$ cat config.mk
export PLATFORM = ihp-sg13g2
export DESIGN_NAME = seq101_tx_flat
export DESIGN_NICKNAME = d
export VERILOG_FILES = /design/src/rtl/seq101_pkg.sv /design/src/rtl/seq101_if.sv /design/src/rtl/seq101_model.sv /design/src/rtl/seq101_tx.sv /design/src/flat_wrapper.sv
export SDC_FILE = /design/constraint.sdc
export NUM_CORES = 1
export LEC_CHECK = 0
export BUFFER_PORTS_ARGS = -buffer_cell sg13g2_buf_2
export CAP_MARGIN = 20
export CORE_AREA = 20 20 83 86
export CTS_CLUSTER_SIZE = 5
export DETAILED_ROUTE_END_ITERATION = 12
export DIE_AREA = 0 0 103 106
export GPL_TIMING_DRIVEN = 0
export PLACE_DENSITY = 0.79
export SETUP_SLACK_MARGIN = 0.15
export SYNTH_ARGS = -nofsm -noshare
export SYNTH_HDL_FRONTEND = slang
export SYNTH_SLANG_ARGS = --single-unit
export TNS_END_PERCENT = 1
$ cat constraint.sdc
create_clock -name clk -period 1.3 [get_ports clk]
set_input_delay 0.13 -clock clk [delete_from_list [all_inputs] [get_ports clk]]
set_output_delay 0.13 -clock clk [all_outputs]
set_load 0.02 [all_outputs]
$ cat src/rtl/seq101_pkg.sv
// Shared encodings for the 101 sequence-detector family: the transmit
// FSM used by seq101_tx and the golden Moore tracker states.
package seq101_pkg;

  typedef enum logic [1:0] {
    IDLE = 2'd0,
    SEND = 2'd1,
    DONE = 2'd2
  } tx_state_e;

  typedef enum logic [1:0] {
    S0  = 2'd0,
    S1  = 2'd1,
    S10 = 2'd2
  } trk_state_e;

  localparam int unsigned DEF_WIDTH = 8;
  localparam int unsigned DEF_LENW  = 4;
  localparam int unsigned DEF_CNTW  = 4;

endpackage : seq101_pkg

$ cat src/rtl/seq101_if.sv
// Pattern-request / serial-stream bundle between a stimulus source and
// seq101_tx, plus the transmit FSM state for observation.
interface seq101_if
  import seq101_pkg::*;
#(
  parameter int unsigned WIDTH = DEF_WIDTH,
  parameter int unsigned LENW  = DEF_LENW,
  parameter int unsigned CNTW  = DEF_CNTW
) ();

  // Request side: start is a one-way request with no ready; it is only
  // honoured while busy=0, is dropped silently otherwise, and a request
  // with len=0 is dropped too. Stream side: x is meaningful only while
  // valid=1, one bit per clock, with no backpressure from the consumer.
  logic             start;
  logic [WIDTH-1:0] data;
  logic [LENW-1:0]  len;

  logic             x;
  logic             valid;
  logic             busy;
  logic             done;
  logic [CNTW-1:0]  exp_count;

  tx_state_e        tx_state;

  modport master (
    output start, data, len,
    input  x, valid, busy, done, exp_count, tx_state
  );

  modport slave (
    input  start, data, len,
    output x, valid, busy, done, exp_count, tx_state
  );

endinterface : seq101_if

$ cat src/rtl/seq101_model.sv
// Golden Moore non-overlapping 101 tracker; advances only when en=1 and
// counts completed matches with saturation.
module seq101_model
  import seq101_pkg::*;
#(
  parameter int unsigned CNTW = DEF_CNTW
) (
  input  logic            clk,
  input  logic            reset,
  input  logic            clr,
  input  logic            en,
  input  logic            bit_in,
  output logic [CNTW-1:0] count
);

  localparam logic [CNTW-1:0] CNT_MAX = {CNTW{1'b1}};

  trk_state_e      state_q;
  logic [CNTW-1:0] count_q;

  always_ff @(posedge clk or posedge reset) begin
    if (reset) begin
      state_q <= S0;
      count_q <= '0;
    end else if (clr) begin
      state_q <= S0;
      count_q <= '0;
    end else if (en) begin
      case (state_q)
        S0:  state_q <= bit_in ? S1 : S0;
        S1:  state_q <= bit_in ? S1 : S10;
        S10: begin
          // A match restarts from S0 so its trailing 1 is not reused.
          state_q <= S0;
          if (bit_in && (count_q != CNT_MAX)) begin
            count_q <= count_q + 1'b1;
          end
        end
        default: state_q <= S0;
      endcase
    end
  end

  assign count = count_q;

endmodule : seq101_model

$ cat src/rtl/seq101_tx.sv
// Serial stimulus transmitter: shifts a pattern out MSB-first, one bit per
// clock, while a golden tracker counts the non-overlapping 101 matches.
module seq101_tx
  import seq101_pkg::*;
#(
  parameter int unsigned WIDTH = DEF_WIDTH,
  parameter int unsigned LENW  = DEF_LENW,
  parameter int unsigned CNTW  = DEF_CNTW
) (
  input  logic     clk,
  input  logic     reset,
  seq101_if.slave  bus
);

  localparam logic [LENW-1:0] WIDTH_L = LENW'(WIDTH);

  tx_state_e        state_q;
  logic [WIDTH-1:0] shreg_q;
  logic [LENW-1:0]  cnt_q;
  logic             valid_q;
  logic             busy_q;
  logic             done_q;

  logic [LENW-1:0]  len_clamped;
  logic             accept;

  assign len_clamped = (bus.len > WIDTH_L) ? WIDTH_L : bus.len;
  assign accept      = (state_q == IDLE) && bus.start && (bus.len != '0);

  always_ff @(posedge clk or posedge reset) begin
    if (reset) begin
      state_q <= IDLE;
      shreg_q <= '0;
      cnt_q   <= '0;
      valid_q <= 1'b0;
      busy_q  <= 1'b0;
      done_q  <= 1'b0;
    end else begin
      case (state_q)
        IDLE: begin
          if (accept) begin
            state_q <= SEND;
            shreg_q <= bus.data;
            cnt_q   <= len_clamped;
            valid_q <= 1'b1;
            busy_q  <= 1'b1;
          end
        end
        SEND: begin
          shreg_q <= {shreg_q[WIDTH-2:0], 1'b0};
          cnt_q   <= cnt_q - 1'b1;
          if (cnt_q == LENW'(1)) begin
            state_q <= DONE;
            valid_q <= 1'b0;
            done_q  <= 1'b1;
          end
        end
        DONE: begin
          state_q <= IDLE;
          done_q  <= 1'b0;
          busy_q  <= 1'b0;
        end
        default: begin
          state_q <= IDLE;
          valid_q <= 1'b0;
          busy_q  <= 1'b0;
          done_q  <= 1'b0;
        end
      endcase
    end
  end

  // The tracker consumes exactly the bits shown on x, one per valid edge.
  seq101_model #(
    .CNTW (CNTW)
  ) u_model (
    .clk    (clk),
    .reset  (reset),
    .clr    (accept),
    .en     (valid_q),
    .bit_in (shreg_q[WIDTH-1]),
    .count  (bus.exp_count)
  );

  assign bus.x        = valid_q & shreg_q[WIDTH-1];
  assign bus.valid    = valid_q;
  assign bus.busy     = busy_q;
  assign bus.done     = done_q;
  assign bus.tx_state = state_q;

endmodule : seq101_tx

$ cat src/flat_wrapper.sv
// flat-port wrapper written by rule: the top's interface ports become plain ports
module seq101_tx_flat import seq101_pkg::*;
#(
  parameter int unsigned WIDTH = DEF_WIDTH,
  parameter int unsigned LENW  = DEF_LENW,
  parameter int unsigned CNTW  = DEF_CNTW
)
  (clk, reset, bus_start, bus_data, bus_len, bus_x, bus_valid, bus_busy, bus_done, bus_exp_count, bus_tx_state);
  seq101_if #(.WIDTH(WIDTH), .LENW(LENW), .CNTW(CNTW)) bus_i ();
  input  logic clk;
  input  logic reset;
  input wire logic [$bits(bus_i.start)-1:0] bus_start;
  input wire logic [$bits(bus_i.data)-1:0] bus_data;
  input wire logic [$bits(bus_i.len)-1:0] bus_len;
  output wire logic [$bits(bus_i.x)-1:0] bus_x;
  output wire logic [$bits(bus_i.valid)-1:0] bus_valid;
  output wire logic [$bits(bus_i.busy)-1:0] bus_busy;
  output wire logic [$bits(bus_i.done)-1:0] bus_done;
  output wire logic [$bits(bus_i.exp_count)-1:0] bus_exp_count;
  output wire logic [$bits(bus_i.tx_state)-1:0] bus_tx_state;
  assign bus_i.start = bus_start;
  assign bus_i.data = bus_data;
  assign bus_i.len = bus_len;
  assign bus_x = bus_i.x;
  assign bus_valid = bus_i.valid;
  assign bus_busy = bus_i.busy;
  assign bus_done = bus_i.done;
  assign bus_exp_count = bus_i.exp_count;
  assign bus_tx_state = bus_i.tx_state;
  seq101_tx #(.WIDTH(WIDTH), .LENW(LENW), .CNTW(CNTW)) u_core (.clk(clk), .reset(reset), .bus(bus_i));
endmodule
* Yosys cells after proc, flatten, opt, wreduce, memory -nomap -nowiden
Index checks and enable logic that the tools add are counted. W data, S select, Z words.
Word-level totals: register bits after elaboration 23, output and inout port bits 10
Operators by class: $add $sub $neg 2, magnitude comparators 1, equality and inequality tests 8, muxes and demuxes 23, bitwise logic cells 4, reduce and logical (&&, ||, !) cells 16
Operators by type and width (number):
- $mux W4 | 6
- $pmux W8 S2 | 1
- $mux W2 | 5
- $mux W8 | 1
- $pmux W2 S2 | 2
- $pmux W4 S2 | 1
- $reduce_and A2 Y1 | 4
- $reduce_bool A2 Y1 | 4
- $reduce_and A3 Y1 | 2
- $add A4 B1 Y4 const B | 1
- $eq A2 B1 Y1 const B | 2
- $eq A2 B2 Y1 const B | 2
- $eq A4 B1 Y1 const B | 1
- $gt A4 B4 Y1 const B | 1
- $logic_not A2 Y1 | 2
- $mux W1 | 4
- $ne A2 B1 Y1 const B | 2
- $ne A4 B4 Y1 const B | 1
- $pmux W1 S2 | 2
- $reduce_bool A4 Y1 | 1
- $sub A4 B1 Y4 const B | 1
- $logic_and A1 B1 Y1 | 3
- $not A1 Y1 | 3
- $pmux W1 S3 | 1
- $and A1 B1 Y1 | 1

* Logic depth before layout (Yosys ltp)
Gate-level depths: netlist of run 1.
word-level depth 6, gate-level depth with buffers 5

* By module
Synthesis of run 1 repeated with hierarchy kept, for this count alone.
Second synthesis, totals: cells, all modules 108, area total of the unflattened synthesis 2033.9 um^2
Modules (own cells, without submodules):
- seq101_tx | instances 1, cells an instance 73, area an instance 1471.4 um^2, sequential area each 832.8 um^2
- seq101_model | instances 1, cells an instance 35, area an instance 562.4 um^2, sequential area each 293.9 um^2

* Worst setup path before layout of run 1
Ideal clock, no wire load.
kind register to register, start point reg u_core.state_q[1] (netlist: u_core.bus.tx_state[1]), end point reg u_core.cnt_q[3], setup time 120 ps, data arrival time 768 ps, setup slack 412 ps, cell stages (with the launch flop) 5, buffers on the path 0, path through dfrbpq_1 nand2b_2 nor3_2 a22oi_1 nor2b_1
Between the ends: cells in the longest elaborated chain, start to end 5, elaborated cells on any way between the ends 8
Ends and longest elaborated chain:
- start, declared | line seq101_tx.sv:17 | tx_state_e state_q;
- start signal, assigned | line seq101_tx.sv:32 | state_q <= IDLE;
- start signal, assigned | line seq101_tx.sv:42 | state_q <= SEND;
- start signal, assigned | line seq101_tx.sv:53 | state_q <= DONE;
- $logic_not A2 Y1 | line seq101_tx.sv:28, seq101_tx.sv:39
- $logic_and A1 B1 Y1 (2 in series) | line seq101_tx.sv:28 | assign accept = (state_q == IDLE) && bus.start && (bus.len != '0);
- $ne A2 B1 Y1 (no line)
- $reduce_and A2 Y1 (no line)
- end signal, assigned | line seq101_tx.sv:44 | cnt_q <= len_clamped;
- end signal, assigned | line seq101_tx.sv:51 | cnt_q <= cnt_q - 1'b1;
- end, declared | line seq101_tx.sv:19 | logic [LENW-1:0] cnt_q;
Parallel ways exist; a longest one is shown, timed or not. A chain may end at the register's enable or synchronous reset.

* Final worst setup path of run 1
start point reg u_core.state_q[0] (netlist: u_core.bus.tx_state[0]), end point reg u_core.shreg_q[3]
Between the ends: cells in the longest elaborated chain, start to end 5, elaborated cells on any way between the ends 8
Ends and longest elaborated chain:
- $logic_not A2 Y1 | line seq101_tx.sv:28, seq101_tx.sv:39
- $logic_and A1 B1 Y1 (2 in series) | line seq101_tx.sv:28
- $ne A2 B1 Y1 (no line)
- $reduce_and A2 Y1 (no line)
- end signal, assigned | line seq101_tx.sv:43 | shreg_q <= bus.data;
- end signal, assigned | line seq101_tx.sv:50 | shreg_q <= {shreg_q[WIDTH-2:0], 1'b0};
- end, declared | line seq101_tx.sv:18 | logic [WIDTH-1:0] shreg_q;
Parallel ways exist; a longest one is shown, timed or not.

==> key figures, run 1 <==
Status
  – Status: finished, final reports clean

Finish
  – Number of fill cells: 206
  – # diodes: 0
  – NumNets Final: 179
  – Most frequent cells in the layout: buf_2 (34), dfrbpq_1 (22), inv_1 (17), nand2_1 (15), a21oi_1 (15)
  – Commonest non-fill, non-tap cell in the layout: buf_2
  – Fraction of layout cells with a size suffix above 1: 0.264
  – Synthesis-to-layout area growth: 16.5%

Clock tree
  – # clock sinks: 23
  – Clock root buffer: buf_2
  – CTS Hold Bufs: 0
  – CTS max path bufs: 2
  – Clk Latency, worst-skew pair: 0.20 ns
  – # H-tree levels: 2
  – Post-CTS sizing: 1
  – TritonCTS Buffers: 5
  – CTS tree: done
  – Clk slew on worst S/H paths: 0.07 ns
  – Number of post-CTS setup repair buffers: 0

Routing
  – Overall via count from detail_route: 964
  – DR top layer: Metal4
  – 1st-iter DRT viols: 35
  – Via density: 5.91
  – Antenna-violating nets left: 0
  – WL per Instance: 23.6 um
  – Metal2 Wirelength: 2200 um
  – Metal3 routed WL: 1640 um
  – Routed wl Metal4: 11 um
  – Drt drc: 0
  – Drt pass-1 iters: 4
  – Post-Route WL: 3850 um

Global route
  – GRT Total Usage: 0.0534
  – Global-route wire length before repair: 6290 um
  – Number of global-route vias before repair: 1029
  – Antenna violations before repair: 0
  – Pin count of the biggest net entering global routing: 9
  – Gr ovfl total: 0

Power
  – Internal Power: 1730 uW
  – Clock power frac: 0.095
  – Sw Share: 0.284
  – P_leak: 0.0953 uW
  – Flop pwr share: 0.614
  – Switching power of the nets: 685 uW
  – Combinational Power Share: 0.291
  – Overall Power: 2420 uW
  – PD cells: 1000 mW/mm^2
  – Max rail drop VDD: 5.85 mV

Floorplanning
  – Row count: 16
  – # IOs: 25
  – Tap Cells: 0
  – Die Wd: 103 um
  – Initial Util: 0.547
  – Die area: 0.0109 sq mm
  – Die Ht: 106 um
  – Core area: 0.00377 sq mm

STA
  – Final setup vio count: 0
  – Fin. Hold Viols: 0
  – Fmax: 926 MHz
  – Slew HR: 0.905
  – Period minus WS final: 1.08 ns
  – Setup TNS: 0 ns
  – RSZ-0062 raised after global routing: yes
  – Setup Skew: 0.00637 ns
  – Worst Tran Pin Value: 0.238 ns
  – Setup ws final: 0.220 ns
  – Period utilization: 0.831
  – Max-slew violations: 0
  – Max-fanout violation count: 0

Yosys
  – Register bit total from synthesis: 23
  – Synth Instances: 124
  – Main synth FF type: dfrbpq_1
  – Top post-synthesis cells by area: dfrbpq_1 (55%), a21oi_1 (6.6%), nand2_1 (5.3%), inv_1 (4.2%), a22oi_1 (4.2%)
  – Synth top area share: 0.546
  – Post-synth top area cell: dfrbpq_1
  – Post-synth cell types: 25
  – Synthesized cell area: 0.00206 sq mm
  – Syn_nets: 139
  – Syn Area/Cell: 16.6 sq um
  – Number of warnings issued by yosys: 1
  – Register area share after synthesis: 0.546

Critical path
  – Worst R2R Setup Slack: 0.22 ns
  – Worst Path Arrival: 1.16 ns
  – Critical path type: reg -> reg
  – CP required: 1.38 ns
  – Crit path launch type: register
  – Worst setup EP type: register
  – Peak fanout along the critical path: 8

Place
  – DP HPWL: 3010 um
  – IO Port Bufs: 24
  – Placer Congestion: 0.502
  – Pre-CTS setup slack: 0.142 ns

Worst hold path
  – Hold Path Class: in -> reg

Run
  – Max_cap viols: 0
## cell families (layout without fill, tap and decap cells)
logic type | count (synthesis) | after routing | share of synthesized area
AO/OA/AOI/OAI | 26 | 26 | 0.124
flip-flops | 23 | 23 | 0.546
AND/OR/NAND/NOR | 54 | 54 | 0.253
XOR/XNOR | 1 | 1 | 0.00704
buffers and inverters | 20 | 59 | 0.0695
## through the flow
stage,area [sq um],hold WS [ns],cells,utilization
detailed placement,2350,0.289,157,0.622
global route,2400,0.0695,163,0.637
CTS,2400,0.0853,163,0.636
floorplan,2060,0.234,124,-
finish,2400,0.0870,163,0.637
global placement,2280,0.281,148,0.604
## final cells by class
class,instances,area (sq um),area share
Sequential cell,23,1130,0.469
Timing Repair Buffer,33,288,0.120
Inverter,16,87.1,0.0362
Multi-Input combinational cell,81,793,0.330
Buffer,4,56.2,0.0234
Clock buffer,5,45.4,0.0189
Clock inverter,1,5.44,0.00226
## worst paths after layout
check / end / start / cells after the start
max in group asynchronous: u_core.cnt_q[1] / reset / 4
min: u_core.shreg_q[0] / bus_data[0] / 3
min in group asynchronous: u_core.cnt_q[3] / reset / 3
min reg2reg: u_core.shreg_q[6] / u_core.shreg_q[6] / 2
max: u_core.shreg_q[3] / u_core.bus.tx_state[0] / 7
max reg2reg: u_core.shreg_q[3] / u_core.bus.tx_state[0] / 7
## per-layer routing
| layer | vias up | track usage |
|---|---|---|
| Metal1 | 522 | - |
| Metal2 | 437 | 0.143 |
| Metal3 | 5 | 0.0800 |
| Metal4 | 0 | 0 |
| Metal5 | - | 0 |
## state kept, by name, indices dropped and copies added (netlist names)
name / cells
u_core.bus.tx_state: 2
u_core.u_model.count: 4
u_core.u_model.state_q: 2
u_core.bus.busy: 1
u_core.shreg_q: 8
u_core.bus.done: 1
u_core.cnt_q: 4
u_core.bus.valid: 1
## worst max-delay path, stage by stage, from the launching register on
cell      delay (ns)
dfrbpq_1        0.23
nor2b_1         0.16
buf_2           0.11
buf_2           0.11
buf_2           0.10
buf_2           0.12
a21oi_1         0.05
a22oi_1         0.07
## Yosys cell counts (2+ instances only)
library cell	count
inv_1	16
nor3_1	4
nor2_1	5
o21ai_1	2
nand2_1	15
a21oi_1	15
and2_1	2
nor3_2	2
buf_2	2
dfrbpq_1	23
nor2b_1	3
and4_1	2
a22oi_1	8
nand3_1	6
nor4_2	2
nand2b_1	6
nand4_1	3
## power groups by stage
| stage | registers, uW | logic, uW | clock network [uW] |
|---|---|---|---|
| detailed placement | 1500 | 692 | 0 |
| finish | 1480 | 704 | 229 |
| CTS | 1480 | 701 | 233 |
| global placement | 1480 | 642 | 0 |
| global route | 1500 | 793 | 258 |
| floorplan | 1500 | 444 | 0 |
Power figures use the tool's default switching activity.
==> run 2, diff against run 1 <==
Clock period 1.3 ns to 1.13 ns, I/O delays scaled along.
==> key figures, run 2 (same netlist as run 1, synthesis figures left out) <==
Run
  – Max_cap viols: 0

Clock tree
  – CTS max path bufs: 2
  – # clock sinks: 23
  – Clk slew on worst S/H paths: 0.07 ns
  – TritonCTS Buffers: 5
  – Clk Latency, worst-skew pair: 0.21 ns
  – CTS Hold Bufs: 0
  – # H-tree levels: 2
  – Clock root buffer: buf_2
  – CTS tree: done

STA
  – Slew HR: 0.904
  – Final setup vio count: 0
  – Period minus WS final: 0.966 ns
  – Max-slew violations: 0
  – Fmax: 1040 MHz
  – Worst Tran Pin Value: 0.242 ns
  – Max-fanout violation count: 0
  – RSZ-0062 raised after global routing: yes
  – Setup Skew: 0.00960 ns
  – Period utilization: 0.854
  – Fin. Hold Viols: 0

Routing
  – 1st-iter DRT viols: 33
  – Routed wl Metal4: 71 um
  – Overall via count from detail_route: 1003
  – Metal2 Wirelength: 2340 um
  – Antenna-violating nets left: 0
  – Metal3 routed WL: 1630 um
  – Drt pass-1 iters: 4
  – Post-Route WL: 4040 um
  – Via density: 5.83
  – Drt drc: 0
  – WL per Instance: 23.5 um

Power
  – Flop pwr share: 0.585
  – Internal Power: 2100 uW
  – PD cells: 1140 mW/mm^2
  – Sw Share: 0.282
  – Overall Power: 2920 uW
  – Clock power frac: 0.091
  – P_leak: 0.0901 uW
  – Max rail drop VDD: 6.90 mV
  – Switching power of the nets: 824 uW
  – Combinational Power Share: 0.324

Floorplanning
  – Initial Util: 0.547
  – # IOs: 25
  – Die Ht: 106 um
  – Die area: 0.0109 sq mm
  – Die Wd: 103 um
  – Row count: 16
  – Tap Cells: 0
  – Core area: 0.00377 sq mm

Finish
  – Most frequent cells in the layout: buf_2 (31), dfrbpq_1 (21), inv_1 (17), a21oi_1 (15), nand2_1 (14)
  – Register Area: 0.00113 sq mm
  – Fraction of layout cells with a size suffix above 1: 0.285
  – Most flops, register: u_core.shreg_q
  – NumNets Final: 188
  – Max reg flops: 8
  – Commonest non-fill, non-tap cell in the layout: buf_2
  – Synthesis-to-layout area growth: 24.6%
  – Multi-input logic area: 804 sq um
  – # diodes: 0
  – Design area: 0.00257 sq mm
  – Number of fill cells: 187

Critical path
  – Worst R2R Setup Slack: 0.16 ns
  – Worst setup EP type: register
  – Peak fanout along the critical path: 6
  – Crit path launch type: register
  – Worst Reg-to-Reg Cells: 7
  – Critical path cell sequence: nand2b_2, or2_2, buf_8, buf_16, buf_1, nand2_1, a22oi_1
  – Worst Path Arrival: 1.06 ns
  – Slowest-stage cell, CP: dfrbpq_2
  – CP required: 1.22 ns
  – CP peak stage delay: 0.22 ns
  – Critical path type: reg -> reg

Global route
  – Antenna violations before repair: 0
  – Number of global-route vias before repair: 1030
  – Global-route wire length before repair: 6270 um
  – Gr ovfl total: 0
  – Pin count of the biggest net entering global routing: 9
  – GRT Total Usage: 0.0529

Place
  – DP HPWL: 3010 um
  – Area after DPL: 0.00235 sq mm
  – Placer Congestion: 0.502
  – IO Port Bufs: 24

Status
  – Status: finished, final reports clean

Worst hold path
  – Hold path depth: 3
  – Hold Path Class: in -> reg
## run 2: worst max-delay path: cells and delay by family, from the launching register on
family	cells	cell delay, ns
AO/OA/AOI/OAI	1	0.06
buffers and inverters	3	0.22
AND/OR/NAND/NOR	3	0.34
flip-flops	1	0.22
## run 2: worst paths after layout
path	startpoint	to
worst max-delay path	u_core.bus.tx_state[1]	u_core.shreg_q[4]
worst min-delay path	bus_data[0]	u_core.shreg_q[0]
worst max register to register	u_core.bus.tx_state[1]	u_core.shreg_q[4]
worst min register to register	u_core.shreg_q[0]	u_core.shreg_q[0]
max in group asynchronous	reset	u_core.shreg_q[2]
min in group asynchronous	reset	u_core.cnt_q[2]
## run 2: cell type report
class / instances / area share
flip-flops and latches: 23 / 0.440
clock buffers: 5 / 0.0176
clock inverters: 1 / 0.00212
inverters: 16 / 0.0339
plain buffers: 4 / 0.0275
multi-input cells: 81 / 0.313
repair buffers: 42 / 0.167
## run 2: through the flow
stage	instances	hold WS [ns]	TNS, ns	setup slack, ns	utilization
final	172	0.0645	0	0.164	0.681
after global routing	172	0.0523	0	0.104	0.681
after CTS	163	0.0683	0	0.119	0.641
after detailed placement	157	0.289	-0.0465	-0.0281	0.622
after global placement	148	0.281	0	0.153	0.604
after floorplan	124	0.217	0	0.242	-
## run 2: power by group through the flow
stage	Clock, uW	Combinational [uW]	Sequential [uW]
2_1_floorplan	0	510	1730
3_3_place_gp	0	739	1710
3_5_place_dp	0	796	1730
4_1_cts	268	824	1710
5_1_grt	296	1050	1730
6_report	267	947	1710
## run 2: timing repair
| item | 4_1_cts | 5_1_grt |
|---|---|---|
| endpoints found under the setup margin | 14 | 16 |
| pin swaps | 0 | 4 |
| setup buffers | 0 | 9 |
| resized for setup | 9 | 10 |
## run 2: metal layers
metal   track usage  vias up  part of all wire
Metal5            0        -                 0
Metal4            0        0             0.018
Metal3       0.0803       18              0.40
Metal2        0.140      446              0.58
Metal1            -      539                 -
